===== src/rtl/light_sequencer_pkg.sv =====
// light_sequencer_pkg: shared FSM state encoding and default data width
package light_sequencer_pkg;
  localparam int DW_DEF = 8;
  typedef enum logic [2:0] {
    ST_IDLE,
    ST_REQ,
    ST_WAIT_RD,
    ST_FILT,
    ST_WAIT_WRAP
  } state_t;
endpackage


===== src/rtl/light_tick_gen.sv =====
// light_tick_gen: sample period counter, parked at 0 and silent while disabled
module light_tick_gen #(
  parameter int SAMPLE_PERIOD = 1000000
) (
  input  logic clk,
  input  logic rst,
  input  logic en_i,
  output logic tick_o
);
  localparam int CW = $clog2(SAMPLE_PERIOD);
  localparam logic [CW-1:0] LAST = CW'(SAMPLE_PERIOD - 1);
  logic [CW-1:0] cnt_q, cnt_d;
  // wrap after the last count, hold at 0 while disabled
  always_comb cnt_d = (!en_i || cnt_q == LAST) ? '0 : cnt_q + 1'b1;
  // period counter register
  always_ff @(posedge clk) cnt_q <= rst ? '0 : cnt_d;
  assign tick_o = en_i && cnt_q == LAST;
endmodule


===== src/rtl/light_sequencer.sv =====
// light_sequencer: sample scheduler, sensor read, filter wait and wrap-aligned duty commit
module light_sequencer
  import light_sequencer_pkg::*;
#(
  parameter int SAMPLE_PERIOD = 1000000,
  parameter int RD_TIMEOUT    = 4096,
  parameter int FILTER_LAT    = 2,
  parameter int DW            = DW_DEF
) (
  input  logic          clk,
  input  logic          rst,
  input  logic          en,
  output logic          rd_req,
  input  logic          rd_done,
  input  logic [DW-1:0] rd_data,
  output logic          flt_valid,
  output logic [DW-1:0] flt_data,
  input  logic [DW-1:0] col_r,
  input  logic [DW-1:0] col_g,
  input  logic [DW-1:0] col_b,
  input  logic          pwm_wrap,
  output logic [DW-1:0] duty_r,
  output logic [DW-1:0] duty_g,
  output logic [DW-1:0] duty_b,
  output logic          upd,
  input  logic          err_clr,
  output logic          err_timeout,
  output logic          overrun,
  output logic [15:0]   sample_cnt
);
  localparam int TW = $clog2(RD_TIMEOUT);
  localparam int LW = $clog2(FILTER_LAT + 1);
  localparam logic [TW-1:0] TMO_LAST = TW'(RD_TIMEOUT - 1);
  localparam logic [LW-1:0] LAT_LAST = LW'(FILTER_LAT);
  state_t        state_q;
  logic          tick;
  logic [TW-1:0] tmo_q;
  logic [LW-1:0] lat_q;
  logic [DW-1:0] sh_r_q, sh_g_q, sh_b_q;
  logic [DW-1:0] flt_data_q, duty_r_q, duty_g_q, duty_b_q;
  logic          rd_req_q, flt_valid_q, upd_q, err_q, ovr_q;
  logic [15:0]   cnt_q;
  light_tick_gen #(.SAMPLE_PERIOD(SAMPLE_PERIOD)) u_tick (
    .clk   (clk),
    .rst   (rst),
    .en_i  (en),
    .tick_o(tick)
  );
  // sequencer FSM; flag sets are placed after the clear so a same-cycle set wins
  always_ff @(posedge clk) begin
    if (rst) begin
      state_q     <= ST_IDLE;
      tmo_q       <= '0;
      lat_q       <= '0;
      sh_r_q      <= '0;
      sh_g_q      <= '0;
      sh_b_q      <= '0;
      flt_data_q  <= '0;
      duty_r_q    <= '0;
      duty_g_q    <= '0;
      duty_b_q    <= '0;
      rd_req_q    <= 1'b0;
      flt_valid_q <= 1'b0;
      upd_q       <= 1'b0;
      err_q       <= 1'b0;
      ovr_q       <= 1'b0;
      cnt_q       <= '0;
    end else begin
      rd_req_q    <= 1'b0;
      flt_valid_q <= 1'b0;
      upd_q       <= 1'b0;
      if (err_clr) begin
        err_q <= 1'b0;
        ovr_q <= 1'b0;
      end
      if (tick && state_q != ST_IDLE) ovr_q <= 1'b1;
      case (state_q)
        ST_IDLE: if (tick) begin
          state_q  <= ST_REQ;
          rd_req_q <= 1'b1;
        end
        ST_REQ: begin
          state_q <= ST_WAIT_RD;
          tmo_q   <= '0;
        end
        ST_WAIT_RD: if (rd_done) begin
          flt_data_q  <= rd_data;
          flt_valid_q <= 1'b1;
          lat_q       <= '0;
          state_q     <= ST_FILT;
        end else if (tmo_q == TMO_LAST) begin
          err_q   <= 1'b1;
          state_q <= ST_IDLE;
        end else tmo_q <= tmo_q + 1'b1;
        ST_FILT: if (lat_q == LAT_LAST) begin
          sh_r_q  <= col_r;
          sh_g_q  <= col_g;
          sh_b_q  <= col_b;
          state_q <= ST_WAIT_WRAP;
        end else lat_q <= lat_q + 1'b1;
        ST_WAIT_WRAP: if (pwm_wrap) begin
          duty_r_q <= sh_r_q;
          duty_g_q <= sh_g_q;
          duty_b_q <= sh_b_q;
          upd_q    <= 1'b1;
          cnt_q    <= cnt_q + 1'b1;
          state_q  <= ST_IDLE;
        end
        default: state_q <= ST_IDLE;
      endcase
    end
  end
  assign rd_req      = rd_req_q;
  assign flt_valid   = flt_valid_q;
  assign flt_data    = flt_data_q;
  assign duty_r      = duty_r_q;
  assign duty_g      = duty_g_q;
  assign duty_b      = duty_b_q;
  assign upd         = upd_q;
  assign err_timeout = err_q;
  assign overrun     = ovr_q;
  assign sample_cnt  = cnt_q;
endmodule


===== config.mk =====
export PLATFORM = asap7
export DESIGN_NAME = light_sequencer
export DESIGN_NICKNAME = d
export VERILOG_FILES = /design/src/rtl/light_sequencer_pkg.sv /design/src/rtl/light_tick_gen.sv /design/src/rtl/light_sequencer.sv
export SDC_FILE = /design/constraint.sdc
export NUM_CORES = 1
export LEC_CHECK = 0
export ABC_CLOCK_PERIOD_IN_PS = 314
export BUFFER_PORTS_ARGS = -buffer_cell BUFx2_ASAP7_75t_R
export CELL_PAD_IN_SITES_DETAIL_PLACEMENT = 0
export CELL_PAD_IN_SITES_GLOBAL_PLACEMENT = 1
export CORE_MARGIN = 1
export CORE_UTILIZATION = 45
export CORNER = BC
export DETAILED_ROUTE_END_ITERATION = 8
export PLACE_DENSITY_LB_ADDON = 0.1
export RECOVER_POWER = 100
export SETUP_SLACK_MARGIN = 5.0
export SLEW_MARGIN = 20
export SYNTH_ARGS = -nofsm -noshare
export SYNTH_HDL_FRONTEND = slang
export SYNTH_SLANG_ARGS = --single-unit
export TNS_END_PERCENT = 10

===== constraint.sdc =====
# times in ps, capacitances in fF
create_clock -name clk -period 314 [get_ports clk]
set_input_delay 15.7 -clock clk [delete_from_list [all_inputs] [get_ports clk]]
set_output_delay 15.7 -clock clk [all_outputs]
set_load 5 [all_outputs]

==> summary.txt, run 1 <==
Clock network
  • H-Tree Depth: 4
  • Clk Latency, worst-skew pair: just over 60 ps
  • Clock Pin Slew Worst Setup and Hold Paths: about 11 ps
  • CTS sink count: ~110
  • TritonCTS Buffers: 17
  • CTS tree: built
  • Max clock buf depth: 2
  • Resized cells post-CTS: 0
  • CTS root buf: BUFx4

Critical path
  • Crit path max fanout: 28
  • Setup CP Type: flip-flop to flip-flop
  • Worst setup path end: sh_g_q[4]$_SDFFE_PP0P_
  • CP Capture Type: flip-flop
  • Reg-to-reg slack, setup: approximately 73 ps
  • R2R Path Start: state_q[2]$_SDFFE_PP0P_
  • Start point of the critical path: state_q[2]$_SDFFE_PP0P_
  • Required time of the worst setup path: 365 ps
  • Critical path launch point type: flip-flop
  • Worst reg2reg path depth: 7
  • RR Endpoint: sh_g_q[4]$_SDFFE_PP0P_
  • Crit path arrival time: roughly 290 ps

Synth
  • Area share of fa/ha/maj cells after synthesis: 0%
  • Netlist Area Pre-Place: 71.4 sq um
  • Top post-synthesis cells by area: DFFHQNx1 47%, OA211x2 10%, NAND2x1 9.6%, INVx1 4.5%, AND3x1 2.9%
  • Flops & latches, synth: 114
  • Most frequent cell after synthesis: DFFHQNx1
  • Post-Syn Nets: around 580
  • Compound-Gate Fraction of Synth Area: around 17%
  • Most used DFF post-synth: DFFHQNx1
  • Synth unique cells: 28
  • Synth warn: 1
  • XOR/XNOR Fraction of Synth Area: 2.92%
  • Area leader, netlist: DFFHQNx1
  • Post-synth top cells: 114 x DFFHQNx1, 78 x NAND2x1, 74 x INVx1
  • Async SR Flop Fraction: 0%
  • Top cell type's share of synthesized area: 46.6%
  • Simple-gate share of the synthesized area: 26.0%
  • Seq/Total Area, Yosys: 46.6%
  • Largest family of logic cells by synthesized area: simple AND/OR/NAND/NOR gates
  • Syn Area/Cell: approximately 0.13 sq um
  • Syn Inst Count: 537

Power
  • P_int: around 1.1 mW
  • P_sw: 0.316 mW
  • Seq pwr share: about two fifths
  • Maximum VDD drop: 0.00421 V
  • Logic pwr share: 11.4%
  • Switch share: ~22%
  • Part of the power in the clock network: 47.4%
  • Power Density: 15300 mW/mm^2
  • Static Leak: 60.4 nW

Detailed routing
  • DR iter-0 viols: 114
  • Vias per inst: ~6.4
  • M4 wire length: ~110 microns
  • Remaining antenna violation count: 0
  • M2 Wirelength: about 550 microns
  • Final wirelength: 1350 microns
  • M3 WL post-DR: between 600 and 700 microns
  • DR vias: 5362
  • DR DRC count: 0
  • Drt pass-1 iters: 4
  • Routed WL per cell: 1.61 microns

Job
  • Max_cap viols: 0

STA
  • Final hold viol count: 0
  • Min Tclk post-route: 241 ps
  • Pins Over Slew Limit: 0
  • Fmax: 4.15 GHz
  • Tcrit/Tclk final: 76.7%
  • Setup TNS: 0 ps
  • Final WS setup: 73.0 ps
  • Clock skew: 3.78 ps
  • RSZ-0062 raised after global routing: false
  • Slew HR: 39.4%
  • Final setup violation count: 0
  • Worst-Margin Slew: 194 ps

Placed design
  • Dpl cells: 694
  • IO Port Bufs: 90
  • GP Congestion: ~0.53
  • DP HPWL: between 800 and 900 microns
  • Pre-CTS setup slack: 71.3 ps
  • Dpl cell area: 78.7 sq um

Floorplan
  • Starting Density: approximately 46%
  • Die X: 14.6 microns
  • Ports: 91
  • FP Rows: 46
  • Vert. Die Dim: 14.6 microns
  • Core region area: 156 sq um
  • Die area: 213 sq um

Final layout
  • Non-filler cells in the finished layout: 835
  • Fillcell total: 837
  • Final net count: slightly below 800
  • Synth-to-layout area growth: 28.9%
  • Design area: 92.0 sq um
  • Diode count: 0
  • Share of cells above drive strength 1: approximately 47%

GRT
  • Vias in the first global route: 5053
  • GRT overflow: 0
  • Tot GR Track Use: 7.99%
  • Largest net degree at the start of global routing: 89
  • First-pass GRT wire length: 2230 microns

Hold path
  • Hold Crit Depth: 4
  • Min-Delay Path Class: primary input to flip-flop

Status
  • Status: finished clean
placed cells by master, fill, tap and decap left out, types with 2 or more instances in the layout:
cell / synthesis / final
AND2x2: 22 / 22
AND3x1: 24 / 24
AND4x1: 8 / 8
AND5x1: 5 / 5
AO21x1: 13 / 13
AO32x1: 2 / 2
AOI21x1: 8 / 8
BUFx10: 0 / 16
BUFx12: 0 / 2
BUFx2: 27 / 209
BUFx4f: 0 / 5
DFFHQNx1: 114 / 114
INVx1: 74 / 74
NAND2x1: 78 / 78
NOR2x1: 9 / 9
NOR3x1: 2 / 2
OA211x2: 63 / 63
OA21x2: 5 / 5
OAI21x1: 13 / 13
OR2x2: 7 / 7
OR3x1: 22 / 22
OR4x1: 13 / 13
OR5x1: 9 / 9
XNOR2x2: 12 / 12
kinds of logic after synthesis:
group                     Yosys count
DFF                               114
AOI/OAI and AO/OA                 106
and+or+nand+nor                   201
xor gates and xnor gates           13
buffers and inverters             103
sequential cells by signal, indices dropped and copies added (netlist names):
name,cells
duty_b,8
duty_g,8
duty_r,8
err_timeout,1
flt_data,8
flt_valid,1
lat_q,2
overrun,1
rd_req,1
sample_cnt,16
sh_b_q,8
sh_g_q,8
sh_r_q,8
state_q,3
tmo_q,12
u_tick.cnt_q,20
upd,1
power groups by stage:
stage	Clock, mW	Combinational (mW)	Sequential [mW]
final	0.666	0.160	0.580
after global routing	0.695	0.168	0.581
after floorplan	0	0.108	0.592
after global placement	0	0.128	0.596
after detailed placement	0	0.128	0.596
after CTS	0.674	0.158	0.580
final cells by class:
class / count / area, sq um / area share, %
Multi-Input combinational cell: 320 / 32.7 / 35.5
Tap cell: 92 / 2.68 / 2.92
Timing Repair Buffer: 204 / 14.9 / 16.2
Clock buffer: 30 / 5.22 / 5.67
Inverter: 74 / 3.24 / 3.52
Clock inverter: 1 / 0.0729 / 0.0792
Sequential cell: 114 / 33.2 / 36.1
critical path: stages (launching register included):
cell and delay [ps]:
DFFHQNx1 54, INVx1 13, OR3x1 33, OR3x1 26, BUFx2 40, NAND2x1 17, OA211x2 21, BUFx2 14
through the flow:
step / total power, mW / hold WS (ps) / utilization [%]
4_1_cts: 1.41 / 0.117 / 59.0
5_1_grt: 1.44 / 0.0240 / 59.1
6_report: 1.41 / 1.97 / 59.1
3_5_place_dp: 0.724 / 33.2 / 50.6
3_3_place_gp: 0.724 / 33.6 / 50.6
2_1_floorplan: 0.700 / 15.2 / -
repair_timing:
action | in CTS | in global routing
setup buffers | 0 | 0
endpoints found under the hold margin | 47 | 3
hold buffers | 107 | 3
metal layers:
| layer | up-vias | part of all wire, % | global-route usage (%) |
|---|---|---|---|
| M6 | 0 | 0 | 0 |
| M3 | 257 | 47 | 15.5 |
| M4 | 74 | 7.9 | 2.69 |
| M2 | 2814 | 40 | 17.9 |
| M5 | 0 | 4.3 | 3.12 |
| M1 | 2217 | - | - |
| M7 | - | 0 | 0 |
how the worst min path moves through the flow:
stage               startpoint                    endpoint  slack (ps)
finish                col_b[5]      sh_b_q[5]$_SDFFE_PP0P_           2
global route          col_b[5]      sh_b_q[5]$_SDFFE_PP0P_        0.02
CTS                   col_b[5]      sh_b_q[5]$_SDFFE_PP0P_         0.1
detailed placement          en  u_tick.cnt_q[3]$_SDFF_PP0_          33
global placement            en  u_tick.cnt_q[3]$_SDFF_PP0_          34
floorplan                   en  u_tick.cnt_q[3]$_SDFF_PP0_          15
Power figures use the tool's default switching activity.
==> inputs of run 2 (changes only) <==
--- a/config.mk
+++ b/config.mk
@@ -5,7 +5,8 @@
 export SDC_FILE = /design/constraint.sdc
 export NUM_CORES = 1
 export LEC_CHECK = 0
-export ABC_CLOCK_PERIOD_IN_PS = 314
+export ABC_AREA = 1
+export ABC_CLOCK_PERIOD_IN_PS = 230
 export BUFFER_PORTS_ARGS = -buffer_cell BUFx2_ASAP7_75t_R
 export CELL_PAD_IN_SITES_DETAIL_PLACEMENT = 0
 export CELL_PAD_IN_SITES_GLOBAL_PLACEMENT = 1
==> constraint.sdc (replaced) <==
# times in ps, capacitances in fF
create_clock -name clk -period 230 [get_ports clk]
set_input_delay 11.5 -clock clk [delete_from_list [all_inputs] [get_ports clk]]
set_output_delay 11.5 -clock clk [all_outputs]
set_load 5 [all_outputs]
==> summary.txt, run 2 <==
STA
  • Final hold viol count: 0 (unchanged)
  • Setup TNS: 0 ps (unchanged)
  • Tcrit/Tclk final: 94.5% (+18 points)
  • Slew HR: 73.6% (+34 points)
  • RSZ-0062 raised after global routing: false
  • Fmax: 4.60 GHz (+11%)
  • Final setup violation count: 0 (unchanged)
  • Clock skew: 4.76 ps (+0.980 ps)
  • Min Tclk post-route: 217 ps (-23.5 ps)
  • Pins Over Slew Limit: 0 (unchanged)
  • Worst-Margin Slew: 84.4 ps (-109 ps)

Detailed routing
  • DR vias: 5897 (+10%)
  • Vias per inst: 6.14 (-4.4%)
  • Drt pass-1 iters: 3 (-1)
  • DR DRC count: 0 (unchanged)
  • Final wirelength: 1520 microns (+13%)
  • Routed WL per cell: 1.58 microns (-2.0%)
  • Remaining antenna violation count: 0 (unchanged)
  • DR iter-0 viols: 97 (-15%)

Critical path
  • Crit-path cells: INVx1 -> AND3x1 -> INVx1 -> NOR2x1 -> BUFx4f -> OA21x2 -> OA21x2 -> BUFx2
  • Worst path max stage delay: 45 ps (-8 ps)
  • Worst reg2reg path depth: 8 (+1)
  • CP Capture Type: flip-flop
  • Crit path arrival time: 268 ps (-24 ps)
  • RR Endpoint: sh_r_q[1]$_SDFFE_PP0P_
  • Crit path max fanout: 22 (-21%)
  • Critical path launch point type: flip-flop
  • Required time of the worst setup path: 281 ps (-84 ps)
  • Start point of the critical path: state_q[1]$_SDFFE_PP0P_
  • Reg-to-reg slack, setup: 13 ps (-60 ps)
  • R2R Path Start: state_q[1]$_SDFFE_PP0P_
  • Setup CP Type: flip-flop to flip-flop
  • Crit-path slowest cell: DFFHQNx1

Synth
  • Post-Syn Nets: 677 (+18%)
  • Syn Area/Cell: 0.123 sq um (-7.4%)
  • Syn Inst Count: 639 (+19%)
  • Async SR Flop Fraction: 0% (unchanged)
  • Post-synth top cells: 119 x OA21x2, 117 x INVx1, 114 x DFFHQNx1
  • Top cell type's share of synthesized area: 42.3% (-4.3 points)
  • Most frequent cell after synthesis: OA21x2
  • Most used DFF post-synth: DFFHQNx1
  • Netlist Area Pre-Place: 78.6 sq um (+10%)
  • Area leader, netlist: DFFHQNx1
  • Synth warn: 1 (unchanged)
  • Top post-synthesis cells by area: DFFHQNx1 42%, OA21x2 15%, INVx1 6.5%, NOR2x1 6.2%, NAND2x1 5.0%
  • Seq/Total Area, Yosys: 42.3% (-4.3 points)
  • Synth unique cells: 31 (+11%)
  • Flops & latches, synth: 114 (unchanged)

GRT
  • Tot GR Track Use: 8.25% (+0.26 points)
  • M3 usage: 16.9% (+1.4 points)
  • M4 usage in global routing: 3.01% (+0.31 points)
  • Vias in the first global route: 5787 (+15%)
  • M2 Track Usage GR: 17.7% (-0.18 points)
  • GRT overflow: 0 (unchanged)
  • Largest net degree at the start of global routing: 62 (-30%)
  • First-pass GRT wire length: 2490 microns (+12%)
  • GR peak layer: M2

Power
  • Power Density: 19800 mW/mm^2 (+30%)
  • Maximum VDD drop: 0.00743 V (+76%)
  • Overall Power: 2.01 mW (+43%)
  • Static Leak: 68.8 nW (+14%)

Final layout
  • Fillcell total: 913 (+9.1%)
  • Diode count: 0 (unchanged)
  • Final net count: 893 (+16%)
  • Area of the multi-input gates: 38.1 sq um (+17%)
  • Synth-to-layout area growth: 28.9% (about the same)
  • Most common cell after layout, fill and taps aside: BUFx2
  • Max reg flops: 20 (unchanged)
  • Reg area: 33.2 sq um (unchanged)
  • Most frequent cells in the layout: 215 x BUFx2, 119 x OA21x2, 118 x INVx1
  • Share of cells above drive strength 1: 48.7% (+2.0 points)
  • Top reg by flops: u_tick.cnt_q

Floorplan
  • FP Rows: 48 (+4.3%)
  • Core region area: 171 sq um (+9.7%)
  • Starting Density: 46.0% (+0.17 points)
  • Vert. Die Dim: 15.2 microns (+4.3%)
  • Ports: 91 (unchanged)
  • Die X: 15.2 microns (+4.3%)
  • Die area: 232 sq um (+8.7%)

Placed design
  • IO Port Bufs: 90 (unchanged)
  • DP HPWL: 1020 microns (+20%)
  • GP Congestion: 0.548 (+3.0%)

Job
  • Max_cap viols: 0 (unchanged)

Clock network
  • Clk Latency, worst-skew pair: 62 ps (about the same)
  • CTS sink count: 114 (unchanged)
  • Setup bufs post-CTS: 0 (unchanged)
  • TritonCTS Buffers: 17 (unchanged)
  • CTS root buf: BUFx4
  • Max clock buf depth: 2 (unchanged)
  • H-Tree Depth: 4 (unchanged)
  • CTS tree: built
  • Clock Pin Slew Worst Setup and Hold Paths: 10 ps (about the same)

Hold path
  • Min-delay src: rd_data[1]
  • Min-Delay Path Class: primary input to flip-flop
  • WHS Endpoint: flt_data[1]$_SDFFE_PP0P_
  • Hold Crit Depth: 5 (+1)

Status
  • Status: finished clean
-- run 2: repair_timing --
action | in CTS | in global routing
gates resized for setup | 0 | 2
endpoints found under the hold margin | 62 | 6
hold buffers | 112 | 6
endpoints found under the setup margin | 0 | 5
-- run 2: worst max-delay path by stage --
| stage | to | slack (ps) | cells after the start |
|---|---|---|---|
| after global routing | tmo_q[1]$_SDFFE_PP0P_ | 5 | 10 |
| after CTS | sh_r_q[6]$_SDFFE_PP0P_ | 13 | 8 |
| after global placement | tmo_q[1]$_SDFFE_PP0P_ | 17 | 10 |
| final | sh_r_q[1]$_SDFFE_PP0P_ | 13 | 8 |
| after detailed placement | tmo_q[1]$_SDFFE_PP0P_ | 12 | 10 |
| after floorplan | tmo_q[1]$_SDFFE_PP0P_ | 26 | 10 |
-- run 2: kinds of logic (layout without fill, tap and decap cells) --
| family | after synthesis | after routing | share of synthesized area (%) |
|---|---|---|---|
| XOR/XNOR | 3 | 3 | 0.612 |
| buffers and inverters | 146 | 372 | 9.18 |
| AO/OA/AOI/OAI | 173 | 173 | 22.8 |
| AND/OR/NAND/NOR | 203 | 203 | 25.1 |
| flip-flops | 114 | 114 | 42.3 |
-- run 2: final cells by class --
class                      instances  share of cell area (%)
sequential                       114                    32.8
inverter                         124                    5.53
tap                               96                    2.76
timing repair buffer             219                    16.0
clock inverter                     1                  0.0720
clock buffer                      28                    5.24
multi-input combinational        379                    37.6
-- run 2: report_power, final --
group | total (mW) | internal (mW) | switching, mW
Sequential | 0.809 | 0.792 | 0.0171
Clock | 0.938 | 0.634 | 0.304
Combinational | 0.263 | 0.120 | 0.143
-- run 2: worst max-delay path, delay by kind of cell, from the launching register on --
| kind | cells | cell delay [ps] |
|---|---|---|
| simple gates | 2 | 45 |
| compound gates | 2 | 38 |
| flops | 1 | 45 |
| buf+inv | 4 | 72 |
-- run 2: metal layers --
layer / part of all wire (%) / wire length (microns)
M3: 49 / 745
M5: 3.4 / 52
M2: 40 / 613
M6: 0 / 0
M4: 7.0 / 107
M7: 0 / 0
-- run 2: metrics by stage --
step           cells  cell area, sq um  hold WS, ps  util [%]  setup WS [ps]
3_5_place_dp     814              87.5         28.7      51.2           12.0
6_report         961               101         1.33      59.3           12.5
2_1_floorplan    639              78.6         11.5         -           25.8
3_3_place_gp     814              87.5         28.6      51.2           16.8
5_1_grt          961               101       0.0124      59.3           5.00
4_1_cts          955               101       0.0109      59.2           13.2
==> inputs of run 3 (changes only) <==
--- a/config.mk
+++ b/config.mk
@@ -10,6 +10,7 @@
 export BUFFER_PORTS_ARGS = -buffer_cell BUFx2_ASAP7_75t_R
 export CELL_PAD_IN_SITES_DETAIL_PLACEMENT = 0
 export CELL_PAD_IN_SITES_GLOBAL_PLACEMENT = 1
+export CORE_ASPECT_RATIO = 0.75
 export CORE_MARGIN = 1
 export CORE_UTILIZATION = 45
 export CORNER = BC
==> summary.txt, run 3 (synthesis results as in run 2) <==
STA
  • Final hold viol count: 0 (unchanged)
  • Worst-Margin Slew: 107 ps (+22.5 ps)
  • RSZ-0062 raised after global routing: true
  • Pins Over Slew Limit: 0 (unchanged)
  • Fmax: 4.47 GHz (-2.9%)
  • Final setup violation count: 0 (unchanged)
  • Final WS setup: 6.05 ps (-6.50 ps)
  • Clock skew: 8.15 ps (+3.39 ps)
  • Slew HR: 66.6% (-7.0 points)
  • Tcrit/Tclk final: 97.4% (+2.8 points)
  • Min Tclk post-route: 224 ps (+6.50 ps)
  • Setup TNS: 0 ps (unchanged)

Critical path
  • Crit path arrival time: 274 ps (+6 ps)
  • Required time of the worst setup path: 280 ps (about the same)
  • Crit path max fanout: 22 (unchanged)
  • CP Capture Type: flip-flop
  • Setup CP Type: flip-flop to flip-flop
  • Critical path launch point type: flip-flop

Floorplan
  • Die X: 17.3 microns (+13%)
  • FP Rows: 42 (-13%)
  • Vert. Die Dim: 13.4 microns (-12%)
  • Starting Density: 45.5% (-0.51 points)
  • Core region area: 173 sq um (+1.1%)
  • Die area: 232 sq um (+0.23%)
  • Ports: 91 (unchanged)

Placed design
  • DP HPWL: 1030 microns (+1.4%)
  • GP Congestion: 0.526 (-3.9%)
  • IO Port Bufs: 90 (unchanged)
  • Pre-CTS setup slack: 9.27 ps (-2.76 ps)

Final layout
  • Top reg by flops: u_tick.cnt_q
  • Most common cell after layout, fill and taps aside: BUFx2
  • Max reg flops: 20 (unchanged)
  • Share of cells above drive strength 1: 49.7% (+0.99 points)
  • Final net count: 902 (+1.0%)
  • Diode count: 0 (unchanged)
  • Synth-to-layout area growth: 30.0%
  • Most frequent cells in the layout: 223 x BUFx2, 119 x OA21x2, 117 x INVx1

GRT
  • First-pass GRT wire length: 2580 microns (+3.6%)
  • Largest net degree at the start of global routing: 76 (+23%)
  • Tot GR Track Use: 8.50% (+0.25 points)
  • GRT overflow: 0 (unchanged)
  • Vias in the first global route: 5729 (-1.0%)

Detailed routing
  • M2 Wirelength: 658 microns (+7.3%)
  • DR DRC count: 0 (unchanged)
  • Remaining antenna violation count: 0 (unchanged)
  • M4 wire length: 111 microns (+3.7%)
  • Routed WL per cell: 1.62 microns (+2.6%)
  • DR vias: 5947 (+0.85%)
  • Drt pass-1 iters: 3 (unchanged)
  • Final wirelength: 1560 microns (+2.5%)
  • DR iter-0 viols: 80 (-18%)
  • M3 WL post-DR: 729 microns (-2.1%)
  • Vias per inst: 6.19 (+0.95%)

Power
  • Power Density: 20500 mW/mm^2 (+3.2%)
  • Maximum VDD drop: 0.00802 V (+8.0%)
  • Static Leak: 69.5 nW (+1.1%)

Clock network
  • CTS tree: built
  • H-Tree Depth: 4 (unchanged)
  • TritonCTS Buffers: 17 (unchanged)
  • CTS sink count: 114 (unchanged)
  • CTS root buf: BUFx4
  • Clk Latency, worst-skew pair: 65 ps (+3 ps)
  • Max clock buf depth: 2 (unchanged)
  • Clock Pin Slew Worst Setup and Hold Paths: 10 ps (about the same)

Status
  • Status: finished clean

Hold path
  • Min-Delay Path Class: primary input to flip-flop

Job
  • Max_cap viols: 0 (unchanged)
[run 3: through the flow]
stage	cells	cell area, sq um	power, mW	hold WS [ps]	utilization (%)
floorplan	639	78.6	1.01	11.5	-
global placement	800	87.0	1.05	28.6	50.4
detailed placement	800	87.0	1.05	28.8	50.4
CTS	958	102	2.10	0.272	59.2
global route	960	102	2.14	0.0534	59.2
finish	960	102	2.09	1.62	59.2
[run 3: where the power goes]
part / internal [mW] / leakage, nW / switching [mW] / total, mW
Clock: 0.693 / 5.58 / 0.325 / 1.02
Combinational: 0.121 / 45.1 / 0.145 / 0.266
Sequential: 0.792 / 18.9 / 0.0175 / 0.810
[run 3: path summary, 6_finish.rpt]
path                                                to  cells after the start  slack, ps                    start
worst min-delay path            sh_b_q[6]$_SDFFE_PP0P_                      5          2                 col_b[6]
worst max register to register  sh_r_q[6]$_SDFFE_PP0P_                      8          6  state_q[1]$_SDFFE_PP0P_
worst min register to register  duty_b[7]$_SDFFE_PP0P_                      1         37   duty_b[7]$_SDFFE_PP0P_
worst max-delay path            sh_r_q[6]$_SDFFE_PP0P_                      8          6  state_q[1]$_SDFFE_PP0P_
[run 3: area by class of cell]
cell class	instances	area, sq um
multi-input cells	379	38.1
clock buffers	27	5.64
fillers	934	70.5
repair buffers	228	16.8
flip-flops and latches	114	33.3
clock inverters	4	0.292
well taps	84	2.45
inverters	124	5.63
[run 3: repair_timing]
item	CTS	global route
hold buffers	127	2
setup endpoints to repair	0	27
setup buffers	0	0
resized for setup	0	5
hold endpoints to repair	53	2
[run 3: layer usage]
layer  vias to the layer above  global-route usage (%)  share of wire, %
M4                          66                    2.40               7.1
M5                           0                    2.81               3.7
M7                           -                       0                 0
M1                        2488                       -                 -
M3                         242                    16.3                47
M2                        3151                    20.0                42
M6                           0                       0                 0
[run 3: critical path, stage by stage, from the launching register on]
cell      delay [ps]
DFFHQNx2          50
INVx1             18
AND3x1            28
INVx1             16
NOR2x1            16
BUFx5             29
OA21x2            21
OA21x2            16
BUFx2             13
